$ cat src/rtl/wb_trap_ctrl_if.sv
// Bundle between writeback/CSR state and the trap controller.
// slave  : seen by wb_trap_ctrl (retire info + CSR values in, strobes/redirect out)
// master : seen by the driver of retire info / consumer of strobes
interface wb_trap_ctrl_if;
  logic        mem2wb_valid_ffout;
  logic        mem2wb_mret_ffout;
  logic        mem2wb_e_iam, mem2wb_e_ii, mem2wb_e_bk, mem2wb_e_lam, mem2wb_e_ecfm;
  logic        irq_ext, irq_tmr, irq_sw;
  logic [31:0] mstatus, mie, mip, mtvec, mepc;
  logic        wb2csrfile_exp, wb2csrfile_int, wb2csrfile_mret;
  logic        wb2csrfile_i_ms, wb2csrfile_i_mt, wb2csrfile_i_me;
  logic        wb2csrfile_e_iam, wb2csrfile_e_ii, wb2csrfile_e_bk;
  logic        wb2csrfile_e_lam, wb2csrfile_e_ecfm;
  logic        flush;
  logic        redirect_vld;
  logic [31:0] redirect_pc;

  modport slave (
    input  mem2wb_valid_ffout, mem2wb_mret_ffout,
           mem2wb_e_iam, mem2wb_e_ii, mem2wb_e_bk, mem2wb_e_lam, mem2wb_e_ecfm,
           irq_ext, irq_tmr, irq_sw, mstatus, mie, mip, mtvec, mepc,
    output wb2csrfile_exp, wb2csrfile_int, wb2csrfile_mret,
           wb2csrfile_i_ms, wb2csrfile_i_mt, wb2csrfile_i_me,
           wb2csrfile_e_iam, wb2csrfile_e_ii, wb2csrfile_e_bk,
           wb2csrfile_e_lam, wb2csrfile_e_ecfm,
           flush, redirect_vld, redirect_pc
  );

  modport master (
    output mem2wb_valid_ffout, mem2wb_mret_ffout,
           mem2wb_e_iam, mem2wb_e_ii, mem2wb_e_bk, mem2wb_e_lam, mem2wb_e_ecfm,
           irq_ext, irq_tmr, irq_sw, mstatus, mie, mip, mtvec, mepc,
    input  wb2csrfile_exp, wb2csrfile_int, wb2csrfile_mret,
           wb2csrfile_i_ms, wb2csrfile_i_mt, wb2csrfile_i_me,
           wb2csrfile_e_iam, wb2csrfile_e_ii, wb2csrfile_e_bk,
           wb2csrfile_e_lam, wb2csrfile_e_ecfm,
           flush, redirect_vld, redirect_pc
  );
endinterface

$ cat src/rtl/wb_trap_ctrl.sv
// Writeback-stage trap controller. Decides exception / interrupt / mret for
// the retiring instruction, emits one-hot CSR-file strobes (combinational,
// decision cycle only), a registered one-cycle fetch redirect and a pipeline
// flush that lasts FLUSH_CYC cycles, during which no new decision is made.
// Ports:
//   clk       core clock
//   cpurst_n  async active-low reset
//   bus       wb_trap_ctrl_if.slave (retire info, irq lines, CSRs in;
//             strobes, flush, redirect out)
module wb_trap_ctrl #(
  parameter int unsigned FLUSH_CYC = 2   // 1..15
) (
  input  logic               clk,
  input  logic               cpurst_n,
  wb_trap_ctrl_if.slave      bus
);

  typedef enum logic {IDLE, DRAIN} state_e;

  state_e      state_q, state_d;
  logic [3:0]  cnt_q, cnt_d;
  logic [2:0]  sync1_q, sync2_q;         // {sw, tmr, ext}
  logic        redirect_vld_q, redirect_vld_d;
  logic [31:0] redirect_pc_q, redirect_pc_d;

  logic        s_ext, s_tmr, s_sw;
  logic        p_me, p_mt, p_ms;
  logic        dec_en, exc_any, exc_take, int_take, mret_take, trap;
  logic [3:0]  int_code;
  logic [31:0] base, target;

  // Two-flop synchronizers for the asynchronous interrupt lines
  always_ff @(posedge clk or negedge cpurst_n) begin
    if (!cpurst_n) begin
      sync1_q <= '0;
      sync2_q <= '0;
    end else begin
      sync1_q <= {bus.irq_sw, bus.irq_tmr, bus.irq_ext};
      sync2_q <= sync1_q;
    end
  end

  assign s_ext = sync2_q[0];
  assign s_tmr = sync2_q[1];
  assign s_sw  = sync2_q[2];

  assign p_me = (s_ext | bus.mip[3])  & bus.mie[3];
  assign p_mt = (s_tmr | bus.mip[7])  & bus.mie[7];
  assign p_ms = (s_sw  | bus.mip[11]) & bus.mie[11];

  // Decisions only in IDLE on a valid retire. An eligible interrupt beats a
  // coincident mret; the mret simply retires again after the handler.
  assign dec_en    = (state_q == IDLE) & bus.mem2wb_valid_ffout;
  assign exc_any   = bus.mem2wb_e_iam | bus.mem2wb_e_ii | bus.mem2wb_e_bk |
                     bus.mem2wb_e_lam | bus.mem2wb_e_ecfm;
  assign exc_take  = dec_en & exc_any;
  assign int_take  = dec_en & ~exc_any & bus.mstatus[3] & (p_me | p_mt | p_ms);
  assign mret_take = dec_en & ~exc_any & ~int_take & bus.mem2wb_mret_ffout;
  assign trap      = exc_take | int_take | mret_take;

  // Strobes: priority-encoded to a single cause
  assign bus.wb2csrfile_exp    = exc_take;
  assign bus.wb2csrfile_int    = int_take;
  assign bus.wb2csrfile_mret   = mret_take;
  assign bus.wb2csrfile_e_iam  = exc_take & bus.mem2wb_e_iam;
  assign bus.wb2csrfile_e_ii   = exc_take & ~bus.mem2wb_e_iam & bus.mem2wb_e_ii;
  assign bus.wb2csrfile_e_bk   = exc_take & ~bus.mem2wb_e_iam & ~bus.mem2wb_e_ii &
                                 bus.mem2wb_e_bk;
  assign bus.wb2csrfile_e_lam  = exc_take & ~bus.mem2wb_e_iam & ~bus.mem2wb_e_ii &
                                 ~bus.mem2wb_e_bk & bus.mem2wb_e_lam;
  assign bus.wb2csrfile_e_ecfm = exc_take & ~bus.mem2wb_e_iam & ~bus.mem2wb_e_ii &
                                 ~bus.mem2wb_e_bk & ~bus.mem2wb_e_lam & bus.mem2wb_e_ecfm;
  assign bus.wb2csrfile_i_me   = int_take & p_me;
  assign bus.wb2csrfile_i_ms   = int_take & ~p_me & p_ms;
  assign bus.wb2csrfile_i_mt   = int_take & ~p_me & ~p_ms & p_mt;

  // Vectored target; the add wraps naturally at 32 bits
  assign int_code = p_me ? 4'd11 : (p_ms ? 4'd3 : 4'd7);
  assign base     = {bus.mtvec[31:2], 2'b00};
  always_comb begin
    target = bus.mepc;
    if (exc_take)      target = base;
    else if (int_take) target = base + {26'd0, int_code, 2'b00};
  end

  always_comb begin
    state_d        = state_q;
    cnt_d          = cnt_q;
    redirect_vld_d = trap;
    redirect_pc_d  = trap ? target : redirect_pc_q;
    case (state_q)
      IDLE: if (trap) begin
        state_d = DRAIN;
        cnt_d   = 4'(FLUSH_CYC);
      end
      DRAIN: if (cnt_q <= 4'd1) begin
        state_d = IDLE;
        cnt_d   = 4'd0;
      end else begin
        cnt_d   = cnt_q - 4'd1;
      end
      default: begin
        state_d = IDLE;
        cnt_d   = 4'd0;
      end
    endcase
  end

  always_ff @(posedge clk or negedge cpurst_n) begin
    if (!cpurst_n) begin
      state_q        <= IDLE;
      cnt_q          <= '0;
      redirect_vld_q <= 1'b0;
      redirect_pc_q  <= '0;
    end else begin
      state_q        <= state_d;
      cnt_q          <= cnt_d;
      redirect_vld_q <= redirect_vld_d;
      redirect_pc_q  <= redirect_pc_d;
    end
  end

  // flush follows the state flop so reset drops it without a clock edge
  assign bus.flush        = (state_q == DRAIN);
  assign bus.redirect_vld = redirect_vld_q;
  assign bus.redirect_pc  = redirect_pc_q;

  logic unused_csr;
  assign unused_csr = ^{bus.mstatus[31:4], bus.mstatus[2:0], bus.mie[31:12],
                        bus.mie[10:8], bus.mie[6:4], bus.mie[2:0], bus.mip[31:12],
                        bus.mip[10:8], bus.mip[6:4], bus.mip[2:0], bus.mtvec[1:0]};

endmodule

$ cat src/flat_wrapper.sv
// flat-port wrapper written by rule: the top's interface ports become plain ports
module wb_trap_ctrl_flat 
#(
  parameter int unsigned FLUSH_CYC = 2           
)
  (clk, cpurst_n, bus_mem2wb_valid_ffout, bus_mem2wb_mret_ffout, bus_mem2wb_e_iam, bus_mem2wb_e_ii, bus_mem2wb_e_bk, bus_mem2wb_e_lam, bus_mem2wb_e_ecfm, bus_irq_ext, bus_irq_tmr, bus_irq_sw, bus_mstatus, bus_mie, bus_mip, bus_mtvec, bus_mepc, bus_wb2csrfile_exp, bus_wb2csrfile_int, bus_wb2csrfile_mret, bus_wb2csrfile_i_ms, bus_wb2csrfile_i_mt, bus_wb2csrfile_i_me, bus_wb2csrfile_e_iam, bus_wb2csrfile_e_ii, bus_wb2csrfile_e_bk, bus_wb2csrfile_e_lam, bus_wb2csrfile_e_ecfm, bus_flush, bus_redirect_vld, bus_redirect_pc);
  wb_trap_ctrl_if bus_i ();
  input  logic clk;
  input  logic cpurst_n;
  input wire logic [$bits(bus_i.mem2wb_valid_ffout)-1:0] bus_mem2wb_valid_ffout;
  input wire logic [$bits(bus_i.mem2wb_mret_ffout)-1:0] bus_mem2wb_mret_ffout;
  input wire logic [$bits(bus_i.mem2wb_e_iam)-1:0] bus_mem2wb_e_iam;
  input wire logic [$bits(bus_i.mem2wb_e_ii)-1:0] bus_mem2wb_e_ii;
  input wire logic [$bits(bus_i.mem2wb_e_bk)-1:0] bus_mem2wb_e_bk;
  input wire logic [$bits(bus_i.mem2wb_e_lam)-1:0] bus_mem2wb_e_lam;
  input wire logic [$bits(bus_i.mem2wb_e_ecfm)-1:0] bus_mem2wb_e_ecfm;
  input wire logic [$bits(bus_i.irq_ext)-1:0] bus_irq_ext;
  input wire logic [$bits(bus_i.irq_tmr)-1:0] bus_irq_tmr;
  input wire logic [$bits(bus_i.irq_sw)-1:0] bus_irq_sw;
  input wire logic [$bits(bus_i.mstatus)-1:0] bus_mstatus;
  input wire logic [$bits(bus_i.mie)-1:0] bus_mie;
  input wire logic [$bits(bus_i.mip)-1:0] bus_mip;
  input wire logic [$bits(bus_i.mtvec)-1:0] bus_mtvec;
  input wire logic [$bits(bus_i.mepc)-1:0] bus_mepc;
  output wire logic [$bits(bus_i.wb2csrfile_exp)-1:0] bus_wb2csrfile_exp;
  output wire logic [$bits(bus_i.wb2csrfile_int)-1:0] bus_wb2csrfile_int;
  output wire logic [$bits(bus_i.wb2csrfile_mret)-1:0] bus_wb2csrfile_mret;
  output wire logic [$bits(bus_i.wb2csrfile_i_ms)-1:0] bus_wb2csrfile_i_ms;
  output wire logic [$bits(bus_i.wb2csrfile_i_mt)-1:0] bus_wb2csrfile_i_mt;
  output wire logic [$bits(bus_i.wb2csrfile_i_me)-1:0] bus_wb2csrfile_i_me;
  output wire logic [$bits(bus_i.wb2csrfile_e_iam)-1:0] bus_wb2csrfile_e_iam;
  output wire logic [$bits(bus_i.wb2csrfile_e_ii)-1:0] bus_wb2csrfile_e_ii;
  output wire logic [$bits(bus_i.wb2csrfile_e_bk)-1:0] bus_wb2csrfile_e_bk;
  output wire logic [$bits(bus_i.wb2csrfile_e_lam)-1:0] bus_wb2csrfile_e_lam;
  output wire logic [$bits(bus_i.wb2csrfile_e_ecfm)-1:0] bus_wb2csrfile_e_ecfm;
  output wire logic [$bits(bus_i.flush)-1:0] bus_flush;
  output wire logic [$bits(bus_i.redirect_vld)-1:0] bus_redirect_vld;
  output wire logic [$bits(bus_i.redirect_pc)-1:0] bus_redirect_pc;
  assign bus_i.mem2wb_valid_ffout = bus_mem2wb_valid_ffout;
  assign bus_i.mem2wb_mret_ffout = bus_mem2wb_mret_ffout;
  assign bus_i.mem2wb_e_iam = bus_mem2wb_e_iam;
  assign bus_i.mem2wb_e_ii = bus_mem2wb_e_ii;
  assign bus_i.mem2wb_e_bk = bus_mem2wb_e_bk;
  assign bus_i.mem2wb_e_lam = bus_mem2wb_e_lam;
  assign bus_i.mem2wb_e_ecfm = bus_mem2wb_e_ecfm;
  assign bus_i.irq_ext = bus_irq_ext;
  assign bus_i.irq_tmr = bus_irq_tmr;
  assign bus_i.irq_sw = bus_irq_sw;
  assign bus_i.mstatus = bus_mstatus;
  assign bus_i.mie = bus_mie;
  assign bus_i.mip = bus_mip;
  assign bus_i.mtvec = bus_mtvec;
  assign bus_i.mepc = bus_mepc;
  assign bus_wb2csrfile_exp = bus_i.wb2csrfile_exp;
  assign bus_wb2csrfile_int = bus_i.wb2csrfile_int;
  assign bus_wb2csrfile_mret = bus_i.wb2csrfile_mret;
  assign bus_wb2csrfile_i_ms = bus_i.wb2csrfile_i_ms;
  assign bus_wb2csrfile_i_mt = bus_i.wb2csrfile_i_mt;
  assign bus_wb2csrfile_i_me = bus_i.wb2csrfile_i_me;
  assign bus_wb2csrfile_e_iam = bus_i.wb2csrfile_e_iam;
  assign bus_wb2csrfile_e_ii = bus_i.wb2csrfile_e_ii;
  assign bus_wb2csrfile_e_bk = bus_i.wb2csrfile_e_bk;
  assign bus_wb2csrfile_e_lam = bus_i.wb2csrfile_e_lam;
  assign bus_wb2csrfile_e_ecfm = bus_i.wb2csrfile_e_ecfm;
  assign bus_flush = bus_i.flush;
  assign bus_redirect_vld = bus_i.redirect_vld;
  assign bus_redirect_pc = bus_i.redirect_pc;
  wb_trap_ctrl #(.FLUSH_CYC(FLUSH_CYC)) u_core (.clk(clk), .cpurst_n(cpurst_n), .bus(bus_i));
endmodule
$ cat config.mk
export PLATFORM = ihp-sg13g2
export DESIGN_NAME = wb_trap_ctrl_flat
export DESIGN_NICKNAME = d
export VERILOG_FILES = /design/src/rtl/wb_trap_ctrl_if.sv /design/src/rtl/wb_trap_ctrl.sv /design/src/flat_wrapper.sv
export SDC_FILE = /design/constraint.sdc
export NUM_CORES = 1
export LEC_CHECK = 0
export ABC_AREA = 1
export BUFFER_PORTS_ARGS = -buffer_cell sg13g2_buf_2
export CORE_MARGIN = 20
export CORE_UTILIZATION = 43
export DETAILED_ROUTE_END_ITERATION = 8
export PLACE_DENSITY = 0.82
export SLEW_MARGIN = 5
export SYNTH_ARGS = -nofsm -noshare
export SYNTH_HDL_FRONTEND = slang
export SYNTH_SLANG_ARGS = --single-unit
$ cat constraint.sdc
create_clock -name clk -period 3 [get_ports clk]
set_input_delay 0.15 -clock clk [delete_from_list [all_inputs] [get_ports clk]]
set_output_delay 0.15 -clock clk [all_outputs]
set_load 0.05 [all_outputs]
$ cat ihp-sg13g2_excerpts/config.mk
# Excerpt of ihp-sg13g2/config.mk
# A value set with ?= is a default, which the design's own settings replace.
export DONT_USE_CELLS += \
sg13g2_lgcp_1 \
sg13g2_sighold \
sg13g2_slgcp_1 \
sg13g2_dfrbp_2
export IO_PLACER_V ?= Metal2
export IO_PLACER_H ?= Metal3
export CORE_MARGIN ?= 17.5
export PLACE_DENSITY ?= 0.65
export MIN_ROUTING_LAYER    ?= Metal2
export MAX_ROUTING_LAYER    ?= Metal5
$ cat ihp-sg13g2_excerpts/tech.lef
# Excerpt of ihp-sg13g2/lef/sg13g2_tech.lef
LAYER Metal1
  TYPE ROUTING ;
  DIRECTION HORIZONTAL ;
  PITCH 0.42 ;
  WIDTH 0.16 ;
END Metal1
LAYER Metal2
  TYPE ROUTING ;
  DIRECTION VERTICAL ;
  PITCH 0.48 ;
  WIDTH 0.20 ;
END Metal2
LAYER Metal3
  TYPE ROUTING ;
  DIRECTION HORIZONTAL ;
  PITCH 0.42 ;
  WIDTH 0.20 ;
END Metal3
LAYER Metal4
  TYPE ROUTING ;
  DIRECTION VERTICAL ;
  PITCH 0.48 ;
  WIDTH 0.20 ;
END Metal4
LAYER Metal5
  TYPE ROUTING ;
  DIRECTION HORIZONTAL ;
  PITCH 0.42 ;
  WIDTH 0.20 ;
END Metal5
# Excerpt of ihp-sg13g2/lef/sg13g2_stdcell.lef
SITE CoreSite
  CLASS CORE ;
  SIZE 0.48 BY 3.78 ;
END CoreSite
$ cat ihp-sg13g2_excerpts/setRC.tcl
# Excerpt of ihp-sg13g2/setRC.tcl
# Resistance in kohm and capacitance in pF, per um of wire. Final timing uses extracted values instead.
set_layer_rc -layer Metal2 -resistance 2.53519E-03 -capacitance 1.69121E-04
set_layer_rc -layer Metal3 -resistance 1.54329E-03 -capacitance 1.82832E-04
set_layer_rc -layer Metal4 -resistance 6.31424E-04 -capacitance 1.66454E-04
set_layer_rc -layer Metal5 -resistance 6.84051E-04 -capacitance 8.57431E-05
set_wire_rc -signal -resistance 2.07259E-03 -capacitance 1.73072E-04
set_wire_rc -clock -resistance 2.48603E-03 -capacitance 1.44812E-04
$ cat ihp-sg13g2_excerpts/cells.lib
/* Excerpt of the cell library that the flow read, with its values unchanged. Cells: for some kinds
   of gate, the type with the most total area after synthesis. It also covers part of the worst
   setup path after synthesis. Some of that path's arcs have their delay table, with only the index
   points near the path's slews and loads. Where several tables fit an arc's edges, the slowest sets
   its delay; tables that set no delay on this path are left out. Other cells, attributes and tables
   are omitted. */
/* ihp-sg13g2/lib/sg13g2_stdcell_typ_1p20V_25C.lib */
library (sg13g2_stdcell_typ_1p20V_25C) {
  delay_model : table_lookup;
  capacitive_load_unit (1,pf);
  leakage_power_unit : "1pW";
  time_unit : "1ns";
  voltage_unit : "1V";
  nom_temperature : 25;
  nom_voltage : 1.2;
  operating_conditions (sg13g2_stdcell_typ_1p20V_25C) {
    process : 1;
    temperature : 25;
    voltage : 1.2;
  }
  lu_table_template (TIMING_DELAY_7x7ds1) {
    variable_1 : input_net_transition;
    variable_2 : total_output_net_capacitance;
  }
  cell (sg13g2_a221oi_1) {
    area : 14.5152;
    cell_leakage_power : 157.856;
    pin (Y) {
      direction : "output";
      function : "!((A1*A2)+(B1*B2)+C1)";
      max_capacitance : 0.3;
    }
    pin (A1) {
      direction : "input";
      capacitance : 0.00296655;
    }
    pin (A2) {
      direction : "input";
      capacitance : 0.00300247;
    }
    pin (B1) {
      direction : "input";
      capacitance : 0.00292453;
    }
    pin (B2) {
      direction : "input";
      capacitance : 0.00302059;
    }
    pin (C1) {
      direction : "input";
      capacitance : 0.0028559;
    }
  }
  cell (sg13g2_a22oi_1) {
    area : 10.8486;
    pin (Y) {
      direction : "output";
      function : "!((A1*A2)+(B1*B2))";
      max_capacitance : 0.3;
      timing () {
        related_pin : "B2";
        timing_sense : negative_unate;
        timing_type : combinational;
        when : "(A1 * !A2)";
        cell_rise (TIMING_DELAY_7x7ds1) {
          index_1 ("0.0186, 0.0966");
          index_2 ("0.001, 0.0234");
          values ( \
            "0.0488768, 0.181292", \
            "0.0767183, 0.216653" \
          );
        }
      }
    }
    pin (A1) {
      direction : "input";
      capacitance : 0.00310361;
    }
    pin (A2) {
      direction : "input";
      capacitance : 0.00309569;
    }
    pin (B1) {
      direction : "input";
      capacitance : 0.00303787;
    }
    pin (B2) {
      direction : "input";
      capacitance : 0.00301539;
    }
  }
  cell (sg13g2_dfrbpq_1) {
    area : 48.9888;
    cell_leakage_power : 510.516;
    pin (Q) {
      direction : "output";
      function : "IQ";
      max_capacitance : 0.3;
      timing () {
        related_pin : "CLK";
        timing_sense : non_unate;
        timing_type : rising_edge;
        cell_fall (TIMING_DELAY_7x7ds1) {
          index_1 ("0.0186, 0.0966, 0.174");
          index_2 ("0.001, 0.0234");
          values ( \
            "0.154285, 0.209118", \
            "0.191894, 0.246853", \
            "0.217177, 0.272107" \
          );
        }
      }
    }
    pin (CLK) {
      direction : "input";
      capacitance : 0.00276968;
    }
    pin (D) {
      direction : "input";
      capacitance : 0.00141962;
    }
    pin (RESET_B) {
      direction : "input";
      capacitance : 0.00508666;
    }
    ff (IQ,IQN) {
      clear : "RESET_B'";
      clocked_on : "CLK";
      next_state : "D";
    }
  }
  cell (sg13g2_inv_1) {
    area : 5.4432;
    cell_leakage_power : 63.0032;
    pin (Y) {
      direction : "output";
      function : "!(A)";
      max_capacitance : 0.3;
      timing () {
        related_pin : "A";
        timing_sense : negative_unate;
        timing_type : combinational;
        cell_fall (TIMING_DELAY_7x7ds1) {
          index_1 ("0.0186, 0.0966, 0.174");
          index_2 ("0.001, 0.0234, 0.039");
          values ( \
            "0.0198838, 0.0721482, 0.106608", \
            "0.0396842, 0.11785, 0.155482", \
            "0.0504068, 0.151895, 0.196172" \
          );
        }
      }
    }
    pin (A) {
      direction : "input";
      capacitance : 0.00286745;
    }
  }
  cell (sg13g2_nand2_1) {
    area : 7.2576;
    pin (Y) {
      direction : "output";
      function : "!(A*B)";
      max_capacitance : 0.3;
      timing () {
        related_pin : "A";
        timing_sense : negative_unate;
        timing_type : combinational;
        cell_rise (TIMING_DELAY_7x7ds1) {
          index_1 ("0.0186, 0.0966");
          index_2 ("0.001, 0.0234");
          values ( \
            "0.022718, 0.0868603", \
            "0.0437056, 0.129513" \
          );
        }
      }
    }
    pin (A) {
      direction : "input";
      capacitance : 0.00288593;
    }
    pin (B) {
      direction : "input";
      capacitance : 0.00297812;
    }
  }
  cell (sg13g2_nand3_1) {
    area : 9.072;
    cell_leakage_power : 87.1848;
    pin (Y) {
      direction : "output";
      function : "!(A*B*C)";
      max_capacitance : 0.3;
    }
    pin (A) {
      direction : "input";
      capacitance : 0.00287977;
    }
    pin (B) {
      direction : "input";
      capacitance : 0.00300949;
    }
    pin (C) {
      direction : "input";
      capacitance : 0.00297917;
    }
  }
  cell (sg13g2_nor2b_2) {
    area : 12.7008;
    pin (Y) {
      direction : "output";
      function : "!(A+!B_N)";
      max_capacitance : 0.6;
      timing () {
        related_pin : "A";
        timing_sense : negative_unate;
        timing_type : combinational;
        cell_fall (TIMING_DELAY_7x7ds1) {
          index_1 ("0.0186, 0.0966");
          index_2 ("0.001, 0.0468");
          values ( \
            "0.0200522, 0.0762119", \
            "0.0392955, 0.122412" \
          );
        }
      }
    }
    pin (A) {
      direction : "input";
      capacitance : 0.00567165;
    }
    pin (B_N) {
      direction : "input";
      capacitance : 0.00268047;
    }
  }
  cell (sg13g2_xnor2_1) {
    area : 14.5152;
    pin (Y) {
      direction : "output";
      function : "!(A^B)";
      max_capacitance : 0.3;
      timing () {
        related_pin : "B";
        timing_sense : non_unate;
        timing_type : combinational;
        cell_rise (TIMING_DELAY_7x7ds1) {
          index_1 ("0.0186, 0.0966");
          index_2 ("0.001, 0.0234, 0.039");
          values ( \
            "0.04714, 0.18021, 0.270233", \
            "0.0754391, 0.216223, 0.306536" \
          );
        }
      }
    }
    pin (A) {
      direction : "input";
      capacitance : 0.00562179;
    }
    pin (B) {
      direction : "input";
      capacitance : 0.00508831;
    }
  }
}
=== Yosys cells after proc, flatten, opt, wreduce, memory -nomap -nowiden ===
Index checks and enable logic that the tools add are counted.

* Input port bits: 172
* Register bits after elaboration: 44
* Output and inout bits: 45

* $add $sub $neg: 2
* $lt $le $gt $ge: 1
* Bitwise logic cells: 44
* Mux-type cells: 10
* Eq/ne operators: 1

{| class="wikitable"
|+ Operator list
! operator !! count
|-
| $mux 32 || 2
|-
| $add 32x6->32 || 1
|-
| $and 1x1->1 || 24
|-
| $mux 4 || 3
|-
| $or 1x1->1 || 11
|-
| $not 1->1 || 9
|-
| $pmux 4 s2 || 1
|-
| $le 4x1->1 const B || 1
|-
| $sub 4x1->4 const B || 1
|-
| $mux 3 || 1
|-
| $mux 1 || 2
|-
| $ne 2x1->1 const B || 1
|-
| $pmux 1 s2 || 1
|}

=== Logic depth before layout (Yosys ltp) ===
* Word-level depth: 14
* Gate-level depth with buffers: 20

=== Worst setup path before layout ===
OpenSTA, ideal clock, no wires.

* Path kind: register to register
* From: register u_core.sync2_q[0]
* To: register u_core.redirect_pc_q[29], in the netlist u_core.bus.redirect_pc[29]
* Setup slack: 741 ps
* Data required time: 2,870 ps
* Library setup time: 130 ps
* Arrival time: 2,128 ps
* Stages on the path, launching flop included: 20
* Buffers on the path: 0
* Path through: dfrbpq_1 -> nor2_2 -> nor2b_2 -> nor2_2 -> inv_1 -> nand2b_2 -> nand3_1 -> nand2_1 -> nand4_1 -> nor3_2 -> nand4_1 -> nor3_2 -> nand4_1 -> nor3_2 -> nand4_1 -> nor3_2 -> nand3_1 -> xnor2_1 -> nand2_1 -> a22oi_1

* Word-level cells in the longest chain between the ends: 9
* Elaborated cells between the ends (all ways): 14

{| class="wikitable"
|+ RTL lines
! what !! RTL line !! RTL
|-
| start, declared || wb_trap_ctrl.sv:22 || <nowiki>logic [2:0] sync1_q, sync2_q;</nowiki>
|-
| start signal, assigned || wb_trap_ctrl.sv:39 || <nowiki>sync2_q <= sync1_q;</nowiki>
|-
| $or 1x1->1 * || wb_trap_ctrl.sv:47 || <nowiki>assign p_me = (s_ext | bus.mip[3]) & bus.mie[3];</nowiki>
|-
| $and 1x1->1 * || wb_trap_ctrl.sv:47 ||
|-
| branches (longest 7 deep; another with $add 32x6->32) || n/a ||
|-
| end signal, assigned || wb_trap_ctrl.sv:119 || <nowiki>redirect_pc_q <= redirect_pc_d;</nowiki>
|-
| end, declared || wb_trap_ctrl.sv:24 || <nowiki>logic [31:0] redirect_pc_q, redirect_pc_d;</nowiki>
|}

Mark *: on every way between the ends.
A chain may end at the register's enable or synchronous reset.

=== Final worst setup path ===
* From: register u_core.sync2_q[2]
* To: register u_core.redirect_pc_q[31], in the netlist u_core.bus.redirect_pc[31]

* Word-level cells in the longest chain between the ends: 8
* Elaborated cells between the ends (all ways): 14

{| class="wikitable"
|+ RTL lines
! what !! RTL line !! RTL
|-
| $or 1x1->1 * || wb_trap_ctrl.sv:49 || <nowiki>assign p_ms = (s_sw | bus.mip[11]) & bus.mie[11];</nowiki>
|-
| $and 1x1->1 * || wb_trap_ctrl.sv:49 ||
|-
| branches (longest 6 deep; another with $add 32x6->32) || n/a ||
|}

Marked as above.

=== Use of the excerpt's cells after synthesis ===
{| class="wikitable"
|+ Cells by type
! cell type !! count !! total area (um^2)
|-
| dfrbpq_1 || 44 || 2,155.5
|-
| inv_1 || 73 || 397.4
|-
| a221oi_1 || 25 || 362.9
|-
| a22oi_1 || 28 || 303.8
|-
| nand3_1 || 30 || 272.2
|-
| nand2_1 || 36 || 261.3
|-
| nor2b_2 || 2 || 25.4
|-
| xnor2_1 || 1 || 14.5
|-
| other types (18) || 108 || 979.8
|-
| all cells || 347 || 4,772.6
|}

=== Slew, load and delay along the worst setup path after synthesis ===
OpenSTA, ideal clock, no wires.

* Path kind: register to register
* Launch clock arrival: 0.0000 ns

{| class="wikitable"
|+ Arc by arc
! cell type !! arc !! transitions !! input slew (ns) !! load (pF) !! arc delay (ns)
|-
| dfrbpq_1 || CLK -> Q || rise -> fall || 0.0000 || 0.0058 || 0.1572
|-
| nor2_2 || A -> Y || fall -> rise || 0.0284 || 0.0058 || 0.0569
|-
| nor2b_2 || A -> Y || rise -> fall || 0.0426 || 0.0115 || 0.0408
|-
| nor2_2 || A -> Y || fall -> rise || 0.0351 || 0.0115 || 0.0765
|-
| inv_1 || A -> Y || rise -> fall || 0.0679 || 0.0086 || 0.0557
|-
| nand2b_2 || B -> Y || fall -> rise || 0.0414 || 0.0121 || 0.0434
|-
| nand3_1 || C -> Y || rise -> fall || 0.0418 || 0.0028 || 0.0761
|-
| nand2_1 || A -> Y || fall -> rise || 0.0524 || 0.0058 || 0.0476
|-
| nand4_1 || A -> Y || rise -> fall || 0.0402 || 0.0140 || 0.1690
|-
| nor3_2 || C -> Y || fall -> rise || 0.1870 || 0.0058 || 0.1100
|-
| nand4_1 || A -> Y || rise -> fall || 0.0978 || 0.0140 || 0.1917
|-
| nor3_2 || C -> Y || fall -> rise || 0.1915 || 0.0058 || 0.1106
|-
| nand4_1 || A -> Y || rise -> fall || 0.0984 || 0.0163 || 0.2109
|-
| nor3_2 || C -> Y || fall -> rise || 0.2141 || 0.0058 || 0.1141
|-
| nand4_1 || A -> Y || rise -> fall || 0.1014 || 0.0140 || 0.1930
|-
| nor3_2 || C -> Y || fall -> rise || 0.1920 || 0.0152 || 0.1589
|-
| nand3_1 || A -> Y || rise -> fall || 0.1518 || 0.0051 || 0.1102
|-
| xnor2_1 || B -> Y || fall -> rise || 0.0876 || 0.0029 || 0.0842
|-
| nand2_1 || A -> Y || rise -> fall || 0.0656 || 0.0030 || 0.0531
|-
| a22oi_1 || B2 -> Y || fall -> rise || 0.0665 || 0.0014 || 0.0685
|}

* Arrival time: 2.1284 ns
* Data required time: 2.8696 ns
* Setup slack: 0.7412 ns

==> flow_summary_export.csv <==
group,metric,value,unit
outcome,run_status,"finished clean",
clocking,root_buffer,"buf_4",
clocking,htreeDepth,3,
global_route,use_metal2,20.82,%
critical_path,crit_path_start_kind,"flop",
min_path,worstHoldPathType,"primary input to flop",
job,cap_violations,0,
clocking,clock_latency,0.23,ns
clocking,cts_buffer_depth,2,
floorplan,die_y,145.4,um
clocking,clkTransAtPathRegs,0.05,ns
final_layout,fillers,618,
global_route,grt_use_total,7.878,%
global_route,grt_overflow,0,
timing,skew,0.006057,ns
floorplan,io_pins,217,
place,placed_cell_area,5993,um2
timing,worst_slack,0.3959,ns
synth,synth_top_area_share,45.16,%
global_route,grt_first_pass_wirelength,18.74,mm
critical_path,crit_required,3.12,ns
synth,syn_inst,347,
synth,ys_ff_latch,44,
min_path,holdPathStages,3,
timing,drv_slew,0,
final_layout,drive_gt1_share,29.00,%
global_route,busiest_layer,"Metal2",
timing,relSlewSlack,88.54,%
floorplan,initial_core_util,44.50,%
routing,avgRoutedWirePerCell,24.62,um
final_layout,diodes,0,
floorplan,dieArea,21130,um2
clocking,cts_tree,"built",
synth,yosysWarnings,1,
timing,rsz0062_at_grt,"no",
synth,syn-cell-area,4774,um2
clocking,cts.sinks,44,
synth,synth_flop_cell,"dfrbpq_1",
synth,synth.distinct_cells,26,
critical_path,crit_path_max_fanout,5,
synth,synth.most_common_cell,"inv_1",
floorplan,die_w,145.4,um
clocking,numCtsBuffers,9,
timing,whs,0.1003,ns
routing,totalWireLength,12.31,mm
routing,num_vias,2857,
synth,yosys.area.top_type,"dfrbpq_1",
timing,finalHoldViolations,0,
timing,fanout_violations,0,
place,dpl.hpwl,10.42,mm
final_layout,design_area,6194,um2
synth,synth_seq_area_share,45.16,%
critical_path,crit_type,"flop to flop",
global_route,use_metal4,0.1521,%
global_route,grt_pass1_vias,2881,
synth,ys_top_cells_by_area,"dfrbpq_1, inv_1, a221oi_1",
power,pwr_density_cell,374.2,nW/um2
routing,first_pass_iters,4,
place,numPortBuffers,125,
place,post-place-ws,0.3695,ns
power,total_power,2.318,mW
power,peakVddDrop,0.003646,V
place,place_congestion,0.5576,
clocking,cts_setup_buffers,0,
critical_path,endpoint_kind,"flop",
final_layout,nets,670,
timing,fmax,0.3840,GHz
global_route,antenna_found_initial,0,
floorplan,nWellTaps,0,
timing,min_period_over_period,86.80,%
power,leakagePower,312.3,nW
timing,finalSetupViolations,0,
critical_path,reg2reg_depth,20,
routing,ant_nets,0,
synth,synth_nets,519,
routing,drt_iter0_drc,174,
synth,synth.avg_cell_area,13.76,um2
timing,final.setup.tns,0,ns
global_route,grt_max_degree,9,
floorplan,fp.coreArea,10730,um2
final_layout,area_delta_synth_final,29.76,%
critical_path,arrival,2.72,ns
routing,drc,0,
global_route,metal3_usage,11.71,%
timing,period_minus_slack,2.604,ns
timing,worstMarginPinSlew,0.2873,ns
routing,via_per_inst,5.714,
synth,synth_common_cells,"inv_1, dfrbpq_1, nand2_1, nand3_1, a22oi_1",
floorplan,rows,27,
layout make-up:
type                       instances  area (um2)  share of cell area, %
inverter                          73       397.4                  6.415
sequential                        44        2156                  34.80
timing repair buffer             156        1386                  22.38
multi-input combinational        214        2103                  33.95
clock inverter                     4       21.77                 0.3515
clock buffer                       9       130.6                  2.109
flip-flops by register name (all words and copies together) (netlist names):
signal and flops:
u_core.bus.redirect_pc 32, u_core.bus.redirect_vld 1, u_core.sync1_q 3, u_core.sync2_q 3, u_core.cnt_q 4, u_core.bus.flush 1
critical path, stage by stage, from the launching register on:
cell and delay (ns):
dfrbpq_1 0.18, nor2_1 0.06, nor2b_1 0.06, nor2_2 0.09, inv_1 0.07, nand2b_2 0.06, nand3_1 0.09, nand2_1 0.07
nand4_1 0.22, nor3_2 0.15, nand4_1 0.24, nor3_2 0.13, nand4_1 0.15, nor3_2 0.13, nand4_1 0.23, nor3_2 0.21
nand3_1 0.14, nand2_1 0.05, nand3_1 0.07, nand2_1 0.06, a21oi_2 0.05
stage by stage:
step / instances / utilization (%)
after global routing: 500 / 57.74
after global placement: 484 / 55.86
after floorplan: 347 / -
final: 500 / 57.74
after CTS: 500 / 57.74
after detailed placement: 484 / 55.86
power breakdown:
group          switching (mW)  total, mW  internal, mW
combinational           0.642      0.912         0.271
sequential             0.0749       1.16          1.09
clock                   0.131      0.245         0.114
layout by cell type (no fill, tap or decap), types with 2 or more instances in the layout:
cell type,netlist,layout
nand2_1,36,36
o21ai_1,13,13
buf_4,0,9
buf_1,15,28
nor3_2,4,4
a21oi_1,14,14
nand3_1,30,30
nor2b_1,4,4
nor2_2,2,2
nand2b_1,13,13
nor3_1,3,3
a221oi_1,25,25
nor2_1,25,25
inv_1,73,77
and3_1,2,2
dfrbpq_1,44,44
nand4_1,5,5
nor2b_2,2,2
buf_2,1,125
nand3b_1,2,2
a22oi_1,28,28
dlygate4sd3_1,0,3
layer usage:
layer	part of all wire, %	up-vias	wire length, um
Metal5	0	-	0
Metal4	3.5	0	435
Metal3	42	86	5129
Metal2	55	1248	6747
Metal1	-	1523	-
cell families (layout without fill, tap and decap cells):
group	count (synthesis)	after routing	synth area share [%]
AOI/OAI and AO/OA	82	82	19.67
xor gates and xnor gates	1	1	0.3041
buffers and inverters	89	242	10.80
DFF	44	44	45.16
and+or+nand+nor	131	131	24.06
worst paths after layout:
kind | startpoint | endpoint | slack (ns)
setup / recovery | u_core.sync2_q[2] | u_core.bus.redirect_pc[31] | 0.40
max in group asynchronous | cpurst_n | u_core.bus.redirect_pc[18] | 2.32
hold / removal | bus_mepc[1] | u_core.bus.redirect_pc[1] | 0.10
hold reg to reg | u_core.sync1_q[1] | u_core.sync2_q[1] | 0.20
min in group asynchronous | cpurst_n | u_core.bus.redirect_pc[7] | 0.14
setup reg to reg | u_core.sync2_q[2] | u_core.bus.redirect_pc[31] | 0.40
timing repair:
action | in CTS | in global routing
resized for setup | 0 | 0
endpoints found under the hold margin | 3 | 0
hold buffers | 3 | 0
Note: power is estimated with default switching activity, not from simulation.
